--- src/rtl/uart_byte_fifo.sv ---
// Byte FIFO between uart_receiver and uart_transmitter: edge-detects rx/tx done levels,
// queues received bytes and hands them to the transmitter one at a time.
module uart_byte_fifo #(
    parameter int DEPTH  = 16,
    parameter int ADDR_W = 4
) (
    input  logic              CLKIN,
    input  logic              RESET,
    input  logic [7:0]        rx_data,
    input  logic              rx_done,
    output logic              rx_run,
    output logic [7:0]        tx_data,
    output logic              tx_run,
    input  logic              tx_done,
    output logic [ADDR_W:0]   count,
    output logic              empty,
    output logic              full,
    output logic              overflow
);

    typedef enum logic [1:0] {IDLE, SEND, DRAIN} state_t;

    localparam logic [ADDR_W:0]   FULL_CNT = (ADDR_W+1)'(DEPTH);
    localparam logic [ADDR_W:0]   CNT_ONE  = (ADDR_W+1)'(1);
    localparam logic [ADDR_W-1:0] PTR_ONE  = ADDR_W'(1);

    logic [7:0]        mem_q [DEPTH];
    logic [ADDR_W-1:0] wr_ptr_q, wr_ptr_d, rd_ptr_q, rd_ptr_d;
    logic [ADDR_W:0]   count_q, count_d;
    logic [7:0]        tx_data_q, tx_data_d;
    logic              tx_run_q, tx_run_d;
    logic              ovf_q, ovf_d;
    logic              rx_done_q, tx_done_q;
    state_t            state_q, state_d;
    logic              push_evt, done_evt, pop, wr_en;

    assign push_evt = rx_done & ~rx_done_q;
    assign done_evt = tx_done & ~tx_done_q;
    assign empty    = (count_q == '0);
    assign full     = (count_q == FULL_CNT);
    assign rx_run   = ~full;
    assign count    = count_q;
    assign tx_data  = tx_data_q;
    assign tx_run   = tx_run_q;
    assign overflow = ovf_q;

    always_comb begin
        state_d   = state_q;
        tx_run_d  = tx_run_q;
        tx_data_d = tx_data_q;
        rd_ptr_d  = rd_ptr_q;
        pop       = 1'b0;
        case (state_q)
            IDLE: if (!empty) begin
                pop       = 1'b1;
                tx_data_d = mem_q[rd_ptr_q];
                rd_ptr_d  = rd_ptr_q + PTR_ONE;
                tx_run_d  = 1'b1;
                state_d   = SEND;
            end
            SEND: if (done_evt) begin
                tx_run_d = 1'b0;
                state_d  = DRAIN;
            end
            // Wait out a done level left high so it cannot end the next byte early.
            DRAIN: if (!tx_done) state_d = IDLE;
            default: state_d = IDLE;
        endcase
    end

    // A push while full is still accepted when a pop frees a slot on the same edge.
    always_comb begin
        wr_en    = push_evt & (~full | pop);
        ovf_d    = ovf_q | (push_evt & full & ~pop);
        wr_ptr_d = wr_en ? wr_ptr_q + PTR_ONE : wr_ptr_q;
        count_d  = count_q;
        if (wr_en && !pop)      count_d = count_q + CNT_ONE;
        else if (!wr_en && pop) count_d = count_q - CNT_ONE;
    end

    always_ff @(posedge CLKIN) begin
        if (RESET) begin
            state_q   <= IDLE;
            tx_run_q  <= 1'b0;
            tx_data_q <= 8'h00;
            rd_ptr_q  <= '0;
            wr_ptr_q  <= '0;
            count_q   <= '0;
            ovf_q     <= 1'b0;
            rx_done_q <= 1'b1;
            tx_done_q <= 1'b1;
        end else begin
            state_q   <= state_d;
            tx_run_q  <= tx_run_d;
            tx_data_q <= tx_data_d;
            rd_ptr_q  <= rd_ptr_d;
            wr_ptr_q  <= wr_ptr_d;
            count_q   <= count_d;
            ovf_q     <= ovf_d;
            rx_done_q <= rx_done;
            tx_done_q <= tx_done;
        end
    end

    always_ff @(posedge CLKIN) begin
        if (wr_en && !RESET) mem_q[wr_ptr_q] <= rx_data;
    end

endmodule

--- config.mk ---
export PLATFORM = asap7
export DESIGN_NAME = uart_byte_fifo
export DESIGN_NICKNAME = d
export VERILOG_FILES = /design/src/rtl/uart_byte_fifo.sv
export SDC_FILE = /design/constraint.sdc
export NUM_CORES = 1
export LEC_CHECK = 0
export BUFFER_PORTS_ARGS = -buffer_cell BUFx3_ASAP7_75t_R
export CAP_MARGIN = 20
export CORE_AREA = 1 1 14.3 14.5
export CORNER = BC
export CTS_BUF_LIST = BUFx4_ASAP7_75t_R BUFx8_ASAP7_75t_R BUFx16f_ASAP7_75t_R
export CTS_CLUSTER_DIAMETER = 25
export DETAILED_ROUTE_END_ITERATION = 10
export DIE_AREA = 0 0 15.3 15.5
export GPL_TIMING_DRIVEN = 0
export PLACE_DENSITY = 0.9
export SYNTH_ARGS = -nofsm -noshare
export SYNTH_HDL_FRONTEND = slang
export SYNTH_SLANG_ARGS = --single-unit
export TNS_END_PERCENT = 20
--- constraint.sdc ---
# times in ps, capacitances in fF
create_clock -name CLKIN -period 320 [get_ports CLKIN]
set_input_delay 0 -clock CLKIN [delete_from_list [all_inputs] [get_ports CLKIN]]
set_output_delay 0 -clock CLKIN [all_outputs]
set_load 5 [all_outputs]
--- asap7_excerpts/config.mk ---
# Excerpt of asap7/config.mk
# A value set with ?= is a default, which the design's own settings replace.
export DONT_USE_CELLS          = *x1p*_ASAP7* *xp*_ASAP7*
export DONT_USE_CELLS          += SDF* ICG*
export MIN_ROUTING_LAYER       ?= M2
export MIN_CLK_ROUTING_LAYER   ?= M4
export MAX_ROUTING_LAYER       ?= M7
--- asap7_excerpts/tech.lef ---
# Excerpt of asap7/lef/asap7_tech_1x_201209.lef
LAYER M1
  TYPE ROUTING ;
  DIRECTION VERTICAL ;
  PITCH 0.036 ;
  WIDTH 0.018 ;
END M1
LAYER M2
  TYPE ROUTING ;
  DIRECTION HORIZONTAL ;
  WIDTH 0.018 ;
  PITCH 0.045 0.036 ;
END M2
LAYER M3
  TYPE ROUTING ;
  DIRECTION VERTICAL ;
  PITCH 0.036 ;
  WIDTH 0.018 ;
END M3
LAYER M4
  TYPE ROUTING ;
  DIRECTION HORIZONTAL ;
  PITCH 0.048 ;
  WIDTH 0.024 ;
END M4
LAYER M5
  TYPE ROUTING ;
  DIRECTION VERTICAL ;
  PITCH 0.048 ;
  WIDTH 0.024 ;
END M5
LAYER M6
  TYPE ROUTING ;
  DIRECTION HORIZONTAL ;
  PITCH 0.064 ;
  WIDTH 0.032 ;
END M6
LAYER M7
  TYPE ROUTING ;
  DIRECTION VERTICAL ;
  PITCH 0.064 ;
  WIDTH 0.032 ;
  TYPE ROUTING ;
  DIRECTION VERTICAL ;
END M7
# Excerpt of asap7/lef/asap7sc7p5t_28_R_1x_220121a.lef
SITE asap7sc7p5t
  CLASS CORE ;
  SIZE 0.054 BY 0.270 ;
END asap7sc7p5t
--- asap7_excerpts/setRC.tcl ---
# Excerpt of asap7/setRC.tcl
# kohm/um and fF/um, for estimates until the routed wires are extracted.
set_layer_rc -layer M2 -resistance 4.62311E-02 -capacitance 1.84542E-01
set_layer_rc -layer M3 -resistance 3.63251E-02 -capacitance 1.53955E-01
set_layer_rc -layer M4 -resistance 2.03083E-02 -capacitance 1.89434E-01
set_layer_rc -layer M5 -resistance 1.93005E-02 -capacitance 1.71593E-01
set_layer_rc -layer M6 -resistance 1.18619E-02 -capacitance 1.76146E-01
set_layer_rc -layer M7 -resistance 1.25311E-02 -capacitance 1.47030E-01
set_wire_rc -signal -resistance 3.23151E-02 -capacitance 1.73323E-01
set_wire_rc -clock -resistance 5.13971E-02 -capacitance 1.44549E-01
--- asap7_excerpts/cells.lib ---
/* Excerpt of the cell library that the flow read, with its values unchanged. It holds, for a
   selection of cell families, the type with the most instances after synthesis (run 1). It also
   covers part of the worst setup path after layout (run 1). Delay tables are given for some arcs of
   that path, cut to the rows and columns near its slews and loads. Of an arc's conditions, only
   those that set its delay on the path are kept. All files have the units and conditions of the
   first. Everything else is left out. */
/* asap7/lib/NLDM/asap7sc7p5t_AO_RVT_FF_nldm_211120.lib.gz */
library (asap7sc7p5t_AO_RVT_FF_nldm_211120) {
  delay_model : table_lookup;
  capacitive_load_unit (1,ff);
  leakage_power_unit : "1pW";
  time_unit : "1ps";
  voltage_unit : "1V";
  nom_temperature : 0;
  nom_voltage : 0.77;
  operating_conditions (PVT_0P77V_0C) {
    process : 1;
    temperature : 0;
    voltage : 0.77;
  }
  lu_table_template (delay_template_7x7_x1) {
    variable_1 : input_net_transition;
    variable_2 : total_output_net_capacitance;
  }
  cell (AO21x1_ASAP7_75t_R) {
    area : 0.08748;
    pin (Y) {
      direction : output;
      function : "(A1 * A2) + (B)";
      max_capacitance : 46.08;
      timing () {
        related_pin : "B";
        timing_sense : positive_unate;
        timing_type : combinational;
        when : "(!A1 * A2)";
        cell_rise (delay_template_7x7_x1) {
          index_1 ("20, 40, 80");
          index_2 ("0.72, 1.44");
          values ( \
            "13.9533, 16.1035", \
            "16.7949, 18.9545", \
            "20.3276, 22.5761" \
          );
        }
      }
    }
    pin (A1) {
      direction : input;
      capacitance : 0.620008;
    }
    pin (A2) {
      direction : input;
      capacitance : 0.634173;
    }
    pin (B) {
      direction : input;
      capacitance : 0.634463;
    }
  }
}
/* asap7/lib/NLDM/asap7sc7p5t_INVBUF_RVT_FF_nldm_220122.lib.gz */
library (asap7sc7p5t_INVBUF_RVT_FF_nldm_211120) {
  cell (INVx1_ASAP7_75t_R) {
    area : 0.04374;
    leakage_power () {
      value : 32.6162;
    }
    pin (Y) {
      direction : output;
      function : "!A";
      max_capacitance : 46.08;
    }
    pin (A) {
      direction : input;
      capacitance : 0.683716;
    }
  }
}
/* asap7/lib/NLDM/asap7sc7p5t_OA_RVT_FF_nldm_211120.lib.gz */
library (asap7sc7p5t_OA_RVT_FF_nldm_211120) {
  lu_table_template (delay_template_7x7_x1) {
    variable_1 : input_net_transition;
    variable_2 : total_output_net_capacitance;
  }
  cell (OA21x2_ASAP7_75t_R) {
    area : 0.10206;
    leakage_power () {
      value : 118.393;
    }
    pin (Y) {
      direction : output;
      function : "(A1 * B) + (A2 * B)";
      max_capacitance : 92.16;
    }
    pin (A1) {
      direction : input;
      capacitance : 0.618357;
    }
    pin (A2) {
      direction : input;
      capacitance : 0.64849;
    }
    pin (B) {
      direction : input;
      capacitance : 0.636321;
    }
  }
  cell (OA22x2_ASAP7_75t_R) {
    area : 0.1458;
    pin (Y) {
      direction : output;
      function : "(A1 * B1) + (A1 * B2) + (A2 * B1) + (A2 * B2)";
      max_capacitance : 92.16;
      timing () {
        related_pin : "B1";
        timing_sense : positive_unate;
        timing_type : combinational;
        when : "(A1 * !A2 * !B2)";
        cell_rise (delay_template_7x7_x1) {
          index_1 ("5, 10");
          index_2 ("1.44, 2.88");
          values ( \
            "16.8608, 19.4098", \
            "17.8633, 20.4267" \
          );
        }
      }
    }
    pin (A1) {
      direction : input;
      capacitance : 0.610814;
    }
    pin (A2) {
      direction : input;
      capacitance : 0.649591;
    }
    pin (B1) {
      direction : input;
      capacitance : 0.563203;
    }
    pin (B2) {
      direction : input;
      capacitance : 0.618206;
    }
  }
}
/* asap7/lib/NLDM/asap7sc7p5t_SIMPLE_RVT_FF_nldm_211120.lib.gz */
library (asap7sc7p5t_SIMPLE_RVT_FF_nldm_250407) {
  lu_table_template (delay_template_7x7) {
    variable_1 : input_net_transition;
    variable_2 : total_output_net_capacitance;
  }
  cell (AND4x2_ASAP7_75t_R) {
    area : 0.11664;
    pin (Y) {
      direction : output;
      function : "(A * B * C * D)";
      max_capacitance : 92.16;
      timing () {
        related_pin : "C";
        timing_sense : positive_unate;
        timing_type : combinational;
        cell_rise (delay_template_7x7) {
          index_1 ("40, 80");
          index_2 ("2.88, 5.76, 11.52");
          values ( \
            "34.1187, 39.4937, 48.5091", \
            "38.3055, 43.7249, 52.9051" \
          );
        }
      }
    }
    pin (A) {
      direction : input;
      capacitance : 0.656848;
    }
    pin (B) {
      direction : input;
      capacitance : 0.613642;
    }
    pin (C) {
      direction : input;
      capacitance : 0.611367;
    }
    pin (D) {
      direction : input;
      capacitance : 0.629098;
    }
  }
  cell (MAJx2_ASAP7_75t_R) {
    area : 0.13122;
    pin (Y) {
      direction : output;
      function : "(A * B) + (A * C) + (B * C)";
      max_capacitance : 92.16;
      timing () {
        related_pin : "C";
        timing_sense : positive_unate;
        timing_type : combinational;
        when : "(!A * B)";
        cell_fall (delay_template_7x7) {
          index_1 ("5, 10, 20, 40");
          index_2 ("1.44, 2.88, 5.76");
          values ( \
            "19.4787, 22.0238, 26.22", \
            "20.8327, 23.3755, 27.5774", \
            "23.2751, 25.8125, 30.0167", \
            "27.2151, 29.8201, 34.1" \
          );
        }
      }
    }
    pin (A) {
      direction : input;
      capacitance : 0.660089;
    }
    pin (B) {
      direction : input;
      capacitance : 1.2507;
    }
    pin (C) {
      direction : input;
      capacitance : 1.07706;
    }
  }
  cell (NAND2x1_ASAP7_75t_R) {
    area : 0.08748;
    cell_leakage_power : 73.0228;
    leakage_power () {
      value : 73.0228;
    }
    pin (Y) {
      direction : output;
      function : "(!A) + (!B)";
      max_capacitance : 46.08;
      timing () {
        related_pin : "B";
        timing_sense : negative_unate;
        timing_type : combinational;
        cell_fall (delay_template_7x7) {
          index_1 ("10, 20, 40");
          index_2 ("0.72, 1.44, 2.88");
          values ( \
            "6.2146, 8.04685, 11.0664", \
            "7.52647, 9.95867, 13.8238", \
            "9.01385, 12.2779, 17.3905" \
          );
        }
      }
    }
    pin (A) {
      direction : input;
      capacitance : 1.07898;
    }
    pin (B) {
      direction : input;
      capacitance : 1.08055;
    }
  }
}
/* asap7/lib/NLDM/asap7sc7p5t_SEQ_RVT_FF_nldm_220123.lib */
library (asap7sc7p5t_SEQ_RVT_FF_nldm_220123) {
  lu_table_template (delay_template_7x7) {
    variable_1 : input_net_transition;
    variable_2 : total_output_net_capacitance;
  }
  cell (DFFHQNx1_ASAP7_75t_R) {
    area : 0.2916;
    leakage_power () {
      value : 150.698;
    }
    pin (QN) {
      direction : output;
      function : "IQN";
      max_capacitance : 46.08;
      timing () {
        related_pin : "CLK";
        timing_sense : non_unate;
        timing_type : rising_edge;
        cell_rise (delay_template_7x7) {
          index_1 ("10, 20, 40");
          index_2 ("5.76, 11.52, 23.04");
          values ( \
            "53.2093, 69.1807, 99.5755", \
            "55.7888, 71.7458, 102.15", \
            "59.4977, 75.4545, 105.863" \
          );
        }
      }
    }
    pin (CLK) {
      direction : input;
      capacitance : 0.52201;
    }
    pin (D) {
      direction : input;
      capacitance : 0.62135;
    }
    ff (IQN,IQNN) {
      clocked_on : "CLK";
      next_state : "!D";
    }
  }
}
# Yosys cells after proc, flatten, opt, wreduce, memory -nomap -nowiden
# Memory sizes are Yosys's and may differ from the RTL's. A register that Yosys moved wholly into a read port is not among the register bits.
# Cells that the tools add are included.
# totals
regBits	19
latch_bits	0
mem_bits_rw	128
rom_bits	0
in_bits	12
output_inout_bits	18
elab_cells	57
memories	1
# mem_list
memory	words	word_bits	rd	rd_ports_with_merged_regs	write_ports	line	rtl
mem_q	16	8	1	1	1	27	logic [7:0] mem_q [DEPTH];
# op_classes
addsub	4
n_mul	0
div_mod_pow	0
magnitude_cmp	0
n_eq_ne	6
n_shift	0
n_mux	13
bitwise	12
reduce_logical	13
# ops
operator	count
2-to-1 mux 5 bit	2
adder 4 x 1 -> 4 bit (second input constant)	2
2-to-1 mux 1 bit	6
2-to-1 mux 2 bit	3
!= test 2 bit (second input constant)	3
case mux 2 bit (3 select lines)	1
AND reduction 3 bit	2
adder 5 x 1 -> 5 bit (second input constant)	1
bitwise AND 1 bit	5
== test 5 bit (second input constant)	1
zero test 5 bit	1
inverter 1 bit	5
subtractor 5 x 1 -> 5 bit (second input constant)	1
nonzero test 2 bit	2
logical AND 1 bit	3
zero test 1 bit	3
== test 2 x 1 -> 1 bit (second input constant)	1
== test 2 bit (second input constant)	1
zero test 2 bit	1
bitwise OR 1 bit	2
case mux 1 bit (2 select lines)	1
AND reduction 2 bit	1

# Depth between registers and ports, before layout
# Gate-level depths: netlist (run 1).
# logic_depth
depth_word	9
mapped_depth	11

# Least setup slack after synthesis (run 1)
# No wires, ideal clock.
# synth_timing
kind	register to register
startpoint	register count_q[2] (netlist: count[2])
endpoint	register count_q[3] (netlist: count[3])
arrival_ps	272.5
t_required_ps	305.0
path_slack_ps	32.5
stages_incl_launch_ff	11
path_buffers	1
path_cell_list	DFFHQNx1 -> AND4x2 -> NAND2x1 -> OA211x2 -> BUFx2 -> MAJx2 -> FAx1 -> AO21x1 -> OA22x2 -> XNOR2x2 -> AND2x2
# synth_lines
item	line	rtl
start: declaration	29	logic [ADDR_W:0] count_q, count_d;
start signal: assignment	98	count_q <= count_d;
== test 5 bit *	40	assign full = (count_q == FULL_CNT);
inverter 1 bit *	--	
named net rx_run	11	output logic rx_run,
bitwise OR 1 bit *	73	wr_en = push_evt & (~full | pop);
bitwise AND 1 bit *	73	
zero test 1 bit	78	else if (!wr_en && pop) count_d = count_q - CNT_ONE;
logical AND 1 bit	78	
nonzero test 2 bit (no source line)	--	
# The timed path passes the listed nets; every way through them passes the cells marked *. The select of a mux whose other input is x is not followed.
# A chain may end at the register's enable or synchronous reset.

# Final worst setup path (run 1)
# layout_timing
startpoint	register count_q[2] (netlist: count[2])
endpoint	register count_q[3] (netlist: count[3])
# layout_via
elab_chain_len	8
# layout_lines
item	line	rtl
zero test 5 bit	39	assign empty = (count_q == '0);
2-to-1 mux 1 bit	54	IDLE: if (!empty) begin
2-to-1 mux 1 bit	53	case (state_q)
bitwise OR 1 bit	73	
bitwise AND 1 bit	73	
zero test 1 bit	78	
logical AND 1 bit	78	
nonzero test 2 bit (no source line)	--	
# Several ways; a longest one is shown, not always the timed one. The select of a mux whose other input is x is not followed.

# Use of the excerpt's cells after synthesis (run 1)
# synth_cells_by_type
cell	count	total_area_um2
NAND2x1	212	18.546
DFFHQNx1	155	45.198
OA21x2	132	13.472
INVx1	90	3.937
AO21x1	12	1.050
OA22x2	1	0.146
MAJx2	1	0.131
AND4x2	1	0.117
other types (23)	238	25.413
total	842	108.009

# Cell delays on the worst setup path of the routed design (run 1)
# Loads are pin plus wire capacitance. Wire resistance can move a delay away from a plain table lookup.
# layout_launch
kind	register to register
launch_clk_at_ps	79.0
# layout_arcs
cell	pins	edge_in_out	wire_delay_in_ps	input_transition_ps	load_fF	arc_delay_ps	out_arrival_ps
DFFHQNx1	CLK -> QN	rise -> rise	0.0	11.0	7.34	57.6	136.6
AND4x2	C -> Y	rise -> rise	0.5	52.6	3.87	37.2	174.3
NAND2x1	B -> Y	rise -> fall	0.3	20.4	2.67	13.3	187.8
OA211x2	C -> Y	fall -> fall	0.1	17.7	0.69	29.7	217.6
BUFx2	A -> Y	fall -> fall	0.1	9.2	3.58	17.8	235.4
MAJx2	C -> Y	fall -> fall	0.3	12.5	1.80	22.0	257.7
FAx1	CI -> CON	fall -> rise	0.2	10.4	2.18	22.8	280.7
AO21x1	B -> Y	rise -> rise	0.1	43.9	0.70	17.1	297.9
OA22x2	B1 -> Y	rise -> rise	0.1	8.0	1.52	17.5	315.5
XNOR2x2	B -> Y	rise -> fall	0.2	9.0	0.67	24.1	339.8
AND2x2	B -> Y	fall -> fall	0.1	6.6	0.68	13.3	353.1
# layout_capture
arrival_ps	353.2
t_required_ps	396.1
path_slack_ps	42.9

==> flow_summary.yaml, run 1 <==
yosys:
  synth_xor_area_share_pct: 1.19
  synth_area_um2: 108
  synth_comb_area_leader: "compound AO/OA/AOI/OAI gates"
  ys_seq_elements: 155
  synth_cells: 842
  yosys.area_share.simple_pct: 22.7
  yosysSeqAreaShare_pct: 41.8
  synth_fa_ha_area_share_pct: 0.310
  syn_nets: 855
  avgSynthCellArea_um2: 0.128
  yosysUniqueCellTypes: 31
  synth_compound_area_share_pct: 24.1
  ys.warnings.count: 1
route:
  postRouteAntennaNets: 0
  drt-vias-per-instance: 7.57
  wl_m3_um: 1240
  m2Wirelength_um: 818
  wire_per_inst_um: 2.33
  drtIter0Drc: 242
  maxUsedRoutingLayer: "M5"
  routed_wl_um: 2480
  via_count: 8077
  route.m4.wl_um: 357
  drc_errors: 0
  drt-pass1-iter-count: 4
cells_and_area:
  drive_above_1_share_pct: 46.0
  nets: 969
  diodes: 0
  fillers: 744
  syn_to_final_growth_pct: 16.3
  final_common_cell: "NAND2x1"
  final_cells: 1067
  final_cell_mix: "NAND2x1 (212), DFFHQNx1 (155), OA21x2 (132)"
critical_path:
  r2r_slack_ps: 43
  crit-reg2reg-capture: "count[3]"
  crit_type: "register to register"
  crit_fanout: 7
  cp-start-kind: "register"
  cp_num_buf_inv: 1
  cp-end-kind: "register"
  required_ps: 396
  max_stage_delay_ps: 58
  cp_slowest_cell: "DFFHQNx1"
  path_delay_family: "compound AO/OA/AOI/OAI gates"
  crit_start: "count[2]"
  cp_num_cells: 10
  endpoint: "count[3]"
  path_cells: "AND4x2 > NAND2x1 > OA211x2 > BUFx2 > MAJx2 > FAx1 > AO21x1 > OA22x2 > XNOR2x2 > AND2x2"
  reg2reg_depth: 10
  r2r-start: "count[2]"
  worstPathArrival_ps: 353
sta:
  worstMarginPinSlew_ps: 89.2
  finalCritPeriodShare_pct: 86.6
  fmax_mhz: 3610
  final_max_slew_viol_count: 0
  hold_viol: 0
  period_minus_slack_ps: 277
  setup_tns_ps: 0
  timing.slew.headroom_pct: 72.1
  finalSetupViolations: 0
  rsz0062_at_grt: "false"
  finClkSkew_ps: 10.5
  timing.hold.ws_ps: 2.06
power:
  power_frac_seq_pct: 32.6
  p_clk_share_pct: 36.0
  ir_drop_uv: 8400
  p_leak_uw: 0.0927
  net-switching-power_uw: 821
  p_per_area_nw_per_um2: 21600
  swShare_pct: 30.3
  comb_power_share_pct: 31.5
  p_int_uw: 1890
global_routing:
  grt_max_degree: 17
  grt-ovfl-total: 0
  grt_pass1_wl_um: 3780
  first_global_vias: 7110
  track_usage_pct: 12.8
clock_tree:
  clockRootBuffer: "BUFx4"
  worstSkewPairLatency_ps: 83
  clk_pin_slew_ps: 11
  clock_sink_count: 155
  htreeDepth: 4
  clockBufferDepth: 2
  tritoncts: "done"
  cts_buffers: 17
placement:
  gp_congestion: 0.671
  hpwlAfterDp_um: 1630
  port_buffers: 28
  placed_cells: 968
status:
  outcome: "finished, final reports clean"
floorplan:
  rows: 49
  dieArea_um2: 237
  ioPinCount: 30
  initial_core_util_pct: 61.7
  core_area_um2: 175
  fp.dieW_um: 15.3
  die_h_um: 15.5
job:
  drv_cap: 0
hold_path:
  hold_class: "primary input to register"
==> synth_stat cells <==
| cell | instances | area, µm² |
|---|---|---|
| AND2x2 | 9 | 0.787 |
| AND3x1 | 15 | 1.31 |
| AND4x1 | 2 | 0.204 |
| AND4x2 | 1 | 0.117 |
| AND5x2 | 1 | 0.292 |
| AO211x2 | 1 | 0.233 |
| AO21x1 | 12 | 1.05 |
| AO21x2 | 1 | 0.102 |
| AO32x1 | 1 | 0.117 |
| AOI21x1 | 1 | 0.117 |
| BUFx12f | 2 | 0.525 |
| BUFx2 | 39 | 2.84 |
| BUFx3 | 23 | 2.01 |
| BUFx4f | 1 | 0.117 |
| BUFx6f | 8 | 1.17 |
| DFFHQNx1 | 155 | 45.2 |
| FAx1 | 1 | 0.204 |
| INVx1 | 90 | 3.94 |
| MAJx2 | 1 | 0.131 |
| NAND2x1 | 212 | 18.5 |
| NOR2x1 | 3 | 0.262 |
| OA211x2 | 68 | 7.93 |
| OA21x2 | 132 | 13.5 |
| OA22x2 | 1 | 0.146 |
| OA33x2 | 16 | 2.33 |
| OAI21x1 | 5 | 0.583 |
| OR2x2 | 7 | 0.612 |
| OR3x1 | 19 | 1.66 |
| OR4x1 | 7 | 0.714 |
| XNOR2x2 | 7 | 1.12 |
| XOR2x2 | 1 | 0.160 |
==> power groups by stage <==
stage / clock network [µW] / registers (µW) / logic [µW]
finish: 975 / 883 / 854
global route: 994 / 885 / 874
CTS: 965 / 882 / 842
detailed placement: 0 / 906 / 822
global placement: 0 / 904 / 818
floorplan: 0 / 899 / 675
==> worst min-delay path, cell delays in order <==
cell and delay, ps:
BUFx2 10, BUFx2 12, BUFx2 12, BUFx3 11
BUFx2 12, BUFx2 19, OA21x2 18
==> repair_timing <==
| action | CTS | global route |
|---|---|---|
| setup buffers | 0 | 0 |
| endpoints found under the hold margin | 155 | 0 |
| resized for setup | 0 | 0 |
| setup endpoints to repair | 0 | 0 |
| hold buffers | 67 | 0 |
==> routing by layer <==
| metal | up-vias | track usage, % |
|---|---|---|
| M1 | 3016 | - |
| M3 | 666 | 25.8 |
| M7 | - | 0 |
| M4 | 84 | 4.73 |
| M6 | 0 | 0 |
| M5 | 0 | 2.62 |
| M2 | 4311 | 29.4 |
==> area by class of cell <==
class	count	area (µm²)	area share, %
timing repair buffer	95	7.33	5.84
inverter	90	3.94	3.13
clock buffer	25	6.85	5.46
clock inverter	7	0.554	0.441
buffer	73	6.66	5.30
sequential	155	45.2	36.0
tap	98	2.86	2.28
multi-input combinational	524	52.2	41.6
==> through the flow <==
stage,setup slack (ps),utilization (%),total power [µW],area (µm²)
6_report,42.9,71.8,2710,126
5_1_grt,37.6,71.8,2750,126
4_1_cts,43.1,71.8,2690,126
3_5_place_dp,38.2,64.7,1730,113
3_3_place_gp,39.8,64.7,1720,113
2_1_floorplan,32.5,-,1570,108
==> logic make-up (layout without fill, tap and decap cells) <==
group,count (synthesis),after routing
compound gates,238,238
xor+xnor,8,8
fa+ha+maj,2,2
buf+inv,163,290
flops,155,155
simple gates,276,276
==> how the worst min path moves through the flow <==
| stage | depth (start not counted) | from | endpoint |
|---|---|---|---|
| floorplan | 1 | tx_done | state_q[1] |
| global placement | 2 | tx_done | state_q[1] |
| finish | 7 | rx_data[7] | mem_q[0][7] |
| CTS | 7 | rx_data[3] | mem_q[10][3] |
| detailed placement | 2 | tx_done | state_q[1] |
| global route | 7 | rx_data[3] | mem_q[10][3] |
==> registers in the layout, indices dropped and copies added (netlist names) <==
register   count
rx_done_q      1
rd_ptr_q       4
wr_ptr_q       4
overflow       1
tx_run         1
state_q        2
tx_done_q      1
count          5
mem_q        128
tx_data        8
No activity file was read; power rests on OpenSTA's default activity.
==> run 2: changes to the inputs <==
- BUFFER_PORTS_ARGS: -buffer_cell BUFx3_ASAP7_75t_R -> not set
- CORE_AREA: 1 1 14.3 14.5 -> 1 1 14.2 14.4
- DIE_AREA: 0 0 15.3 15.5 -> 0 0 15.2 15.4
- DONT_BUFFER_PORTS: not set -> 1
- PLACE_DENSITY: 0.9 -> 0.81
==> flow_summary.yaml, run 2 (same netlist as run 1, synthesis figures left out) <==
sta:
  final_max_slew_viol_count: 0
  setup_tns_ps: 0
  timing.slew.headroom_pct: 74.5
  rsz0062_at_grt: "false"
  period_minus_slack_ps: 300
  finalCritPeriodShare_pct: 93.7
  finalSetupViolations: 0
  fmax_mhz: 3340
  worstMarginPinSlew_ps: 81.7
  finClkSkew_ps: 6.22
  hold_viol: 0
placement:
  placed_cells: 940
  gp_congestion: 0.659
  port_buffers: 0
  placed_area_um2: 111
  hpwlAfterDp_um: 1690
power:
  p_leak_uw: 0.0928
  ir_drop_uv: 6410
  p_per_area_nw_per_um2: 21700
clock_tree:
  clk_pin_slew_ps: 12
  htreeDepth: 4
  tritoncts: "done"
  worstSkewPairLatency_ps: 80
  clockRootBuffer: "BUFx4"
  cts_setup_buffers: 0
  cts_buffers: 17
  clockBufferDepth: 2
  clock_sink_count: 155
critical_path:
  crit_fanout: 7
  r2r-start: "count[2]"
  path_delay_family: "simple AND/OR/NAND/NOR gates"
  path_cells: "AND4x2 > NAND2x1 > OA211x2 > BUFx2 > MAJx2 > FAx1 > AO21x1 > OA22x2 > XNOR2x2 > AND2x2"
  worstPathArrival_ps: 369
  max_stage_delay_ps: 58
  cp_slowest_cell: "DFFHQNx1"
  cp_num_buf_inv: 1
  required_ps: 389
  cp-end-kind: "register"
  crit_start: "count[2]"
  crit_type: "register to register"
  cp-start-kind: "register"
cells_and_area:
  syn_to_final_growth_pct: 15.9
  largest_register_ffs: 128
  final_util_pct: 72.1
  seq_area_um2: 45.2
  fillers: 743
  final_cell_area_um2: 125
  largest_register: "mem_q"
  drive_above_1_share_pct: 45.6
  nets: 961
  final_cells: 1059
  final_cell_mix: "NAND2x1 (212), DFFHQNx1 (155), OA21x2 (132)"
  diodes: 0
  final_common_cell: "NAND2x1"
  multiInputGateArea_um2: 52.2
floorplan:
  rows: 49
  fp.dieW_um: 15.2
  die_h_um: 15.4
  core_area_um2: 174
  ioPinCount: 30
  dieArea_um2: 234
  initial_core_util_pct: 62.2
job:
  drv_cap: 0
global_routing:
  grt_max_degree: 17
  track_usage_pct: 13.2
  first_global_vias: 7263
  grt_pass1_wl_um: 3860
  grt-ovfl-total: 0
route:
  drc_errors: 0
  routed_wl_um: 2520
  drt-vias-per-instance: 7.58
  drtIter0Drc: 236
  drt-pass1-iter-count: 4
  via_count: 8029
  postRouteAntennaNets: 0
  wire_per_inst_um: 2.38
status:
  outcome: "finished, final reports clean"
hold_path:
  hold_class: "primary input to register"
  hold_path.startpoint: "rx_data[1]"
## run 2: what timing repair did
action | in CTS | in global routing
hold buffers | 87 | 0
resized for setup | 0 | 0
hold endpoints to repair | 155 | 0
## run 2: path summary, 6_finish.rpt
check	to	slack (ps)	cells after the start
hold reg to reg	mem_q[2][2]	46	2
setup reg to reg	count[3]	20	10
hold / removal	mem_q[9][1]	6	7
setup / recovery	count[3]	20	10
## run 2: routing by layer
layer / share of wire, % / up-vias / GRT usage [%] / wire length (µm)
M3: 50 / 635 / 27.2 / 1270
M5: 2.9 / 2 / 3.23 / 73
M4: 13 / 76 / 4.72 / 324
M1: - / 3000 / - / -
M6: 0 / 0 / 0 / 0
M7: 0 / - / 0 / 0
M2: 34 / 4316 / 29.2 / 850
## run 2: layout make-up
class,count,share of cell area [%]
Tap cell,98,2.28
Timing Repair Buffer,87,5.07
Buffer,73,5.32
Clock inverter,7,0.512
Clock buffer,25,5.88
Inverter,90,3.14
Sequential cell,155,36.1
Multi-Input combinational cell,524,41.7
## run 2: stage by stage
step	hold WS, ps	total power, µW	setup WS, ps
floorplan	0.00838	1570	32.5
global placement	0.271	1660	23.4
detailed placement	1.22	1670	19.2
CTS	3.88	2710	20.6
global route	4.16	2770	12.6
finish	6.05	2720	20.2
## run 2: worst reg2reg max path: stages, from the launching register on
cell and delay (ps):
DFFHQNx1 58, AND4x2 38, NAND2x1 23, OA211x2 39, BUFx2 18, MAJx2 22, FAx1 23, AO21x1 17
OA22x2 18, XNOR2x2 20, AND2x2 14
## run 2: where the power goes
| group | leakage (µW) | internal [µW] | total [µW] | switching (µW) |
|---|---|---|---|---|
| Sequential | 0.0204 | 828 | 882 | 54.0 |
| Combinational | 0.0645 | 383 | 803 | 420 |
| Clock | 0.00789 | 685 | 1040 | 353 |
| Total | 0.0928 | 1900 | 2720 | 827 |
==> run 3: changes to the inputs <==
- CORE_AREA: 1 1 14.2 14.4 -> 1 1 19.8 20
- DIE_AREA: 0 0 15.2 15.4 -> 0 0 20.8 21
- PLACE_DENSITY: 0.81 -> not set
==> flow_summary.yaml, run 3 (same netlist as run 1, synthesis figures left out) <==
status:
  outcome: "finished, final reports clean"
power:
  comb_power_share_pct: 30.4
  power_frac_seq_pct: 33.0
  swShare_pct: 31.3
  p_int_uw: 1830
  p_clk_share_pct: 36.6
  net-switching-power_uw: 836
  p_per_area_nw_per_um2: 21200
  p_leak_uw: 0.0921
  ir_drop_uv: 6330
cells_and_area:
  drive_above_1_share_pct: 45.5
  syn_to_final_growth_pct: 16.4
  diodes: 0
  fillers: 1653
  final_common_cell: "NAND2x1"
  nets: 960
  largest_register: "mem_q"
  final_util_pct: 35.5
  final_cell_mix: "NAND2x1 (212), DFFHQNx1 (155), OA21x2 (132)"
  largest_register_ffs: 128
clock_tree:
  clockBufferDepth: 2
  htreeDepth: 4
  clock_sink_count: 155
  clk_pin_slew_ps: 12
  clockRootBuffer: "BUFx4"
  worstSkewPairLatency_ps: 81
  cts_buffers: 17
  cts_setup_buffers: 0
  tritoncts: "done"
sta:
  rsz0062_at_grt: "false"
  finalCritPeriodShare_pct: 92.1
  setup_tns_ps: 0
  finClkSkew_ps: 7.53
  timing.slew.headroom_pct: 73.9
  final_max_slew_viol_count: 0
  worstMarginPinSlew_ps: 83.6
  hold_viol: 0
  finalSetupViolations: 0
  fmax_mhz: 3390
  period_minus_slack_ps: 295
placement:
  port_buffers: 0
  gp_congestion: 0.622
  hpwlAfterDp_um: 1780
critical_path:
  reg2reg_depth: 10
  worstPathArrival_ps: 373
  endpoint: "count[3]"
  r2r-start: "count[2]"
  crit-reg2reg-capture: "count[3]"
  crit_start: "count[2]"
  required_ps: 398
  r2r_slack_ps: 25
  cp-end-kind: "register"
  cp-start-kind: "register"
  crit_fanout: 7
  crit_type: "register to register"
global_routing:
  grt_max_degree: 17
  first_global_vias: 6758
  track_usage_pct: 7.18
  grt-ovfl-total: 0
  grt_pass1_wl_um: 3800
route:
  via_count: 7690
  postRouteAntennaNets: 0
  drtIter0Drc: 178
  drc_errors: 0
  routed_wl_um: 2580
  m2Wirelength_um: 1100
  wl_m3_um: 1230
  drt-pass1-iter-count: 4
  drt-vias-per-instance: 7.00
  route.m4.wl_um: 210
  wire_per_inst_um: 2.34
floorplan:
  rows: 70
  fp.dieW_um: 20.8
  dieArea_um2: 437
  ioPinCount: 30
  die_h_um: 21
  initial_core_util_pct: 30.5
  core_area_um2: 354
job:
  drv_cap: 0
hold_path:
  hold_class: "primary input to register"
run 3: worst max-delay path: stages (launching register included):
cell and delay (ps):
DFFHQNx1 58, AND4x2 37, NAND2x1 22, OA211x2 38
BUFx2 18, MAJx2 22, FAx1 23, AO21x1 17
OA22x2 18, XNOR2x2 24, AND2x2 13
run 3: how the worst min path moves through the flow:
stage | from | to | slack (ps) | cells past startpoint
2_1_floorplan | tx_done | state_q[1] | 0.008 | 1
3_3_place_gp | tx_done | state_q[1] | 0.6 | 1
3_5_place_dp | tx_done | state_q[1] | 0.9 | 1
4_1_cts | tx_done | state_q[1] | 3 | 8
5_1_grt | rx_data[2] | mem_q[9][2] | 2 | 7
6_report | rx_data[7] | mem_q[5][7] | 4 | 7
run 3: per-layer routing:
metal / up-vias / global-route usage [%] / share of wire (%)
M7: - / 0 / 0
M6: 0 / 0 / 0
M5: 0 / 1.25 / 1.4
M4: 43 / 2.10 / 8.2
M3: 375 / 14.0 / 48
M2: 4275 / 17.6 / 43
M1: 2997 / - / -
run 3: final cells by class:
class / count / area, µm² / area share [%]
buffer: 73 / 6.66 / 5.30
clock buffer: 22 / 6.55 / 5.21
clock inverter: 9 / 0.860 / 0.684
inverter: 90 / 3.94 / 3.13
multi-input combinational: 524 / 52.2 / 41.5
sequential: 155 / 45.2 / 35.9
tap: 140 / 4.08 / 3.25
timing repair buffer: 86 / 6.27 / 4.98
run 3: power groups by stage:
stage	Sequential [µW]	Clock, µW	Combinational [µW]
floorplan	899	0	675
global placement	905	0	780
global route	884	1000	837
finish	881	977	810
CTS	881	981	807
detailed placement	905	0	781
run 3: per-stage QoR:
step           worst slack (ps)  power (µW)  area (µm²)  cells  hold slack [ps]
2_1_floorplan              32.5        1570         108    842          0.00838
3_3_place_gp               20.2        1690         112    982            0.647
3_5_place_dp               19.7        1690         112    982            0.885
4_1_cts                    24.2        2670         126   1099             3.12
5_1_grt                    15.7        2730         126   1099             2.36
6_report                   25.3        2670         126   1099             3.69
run 3: repair_timing:
item,4_1_cts,5_1_grt
resized for setup,0,0
endpoints found under the hold margin,155,0
hold buffers,86,0
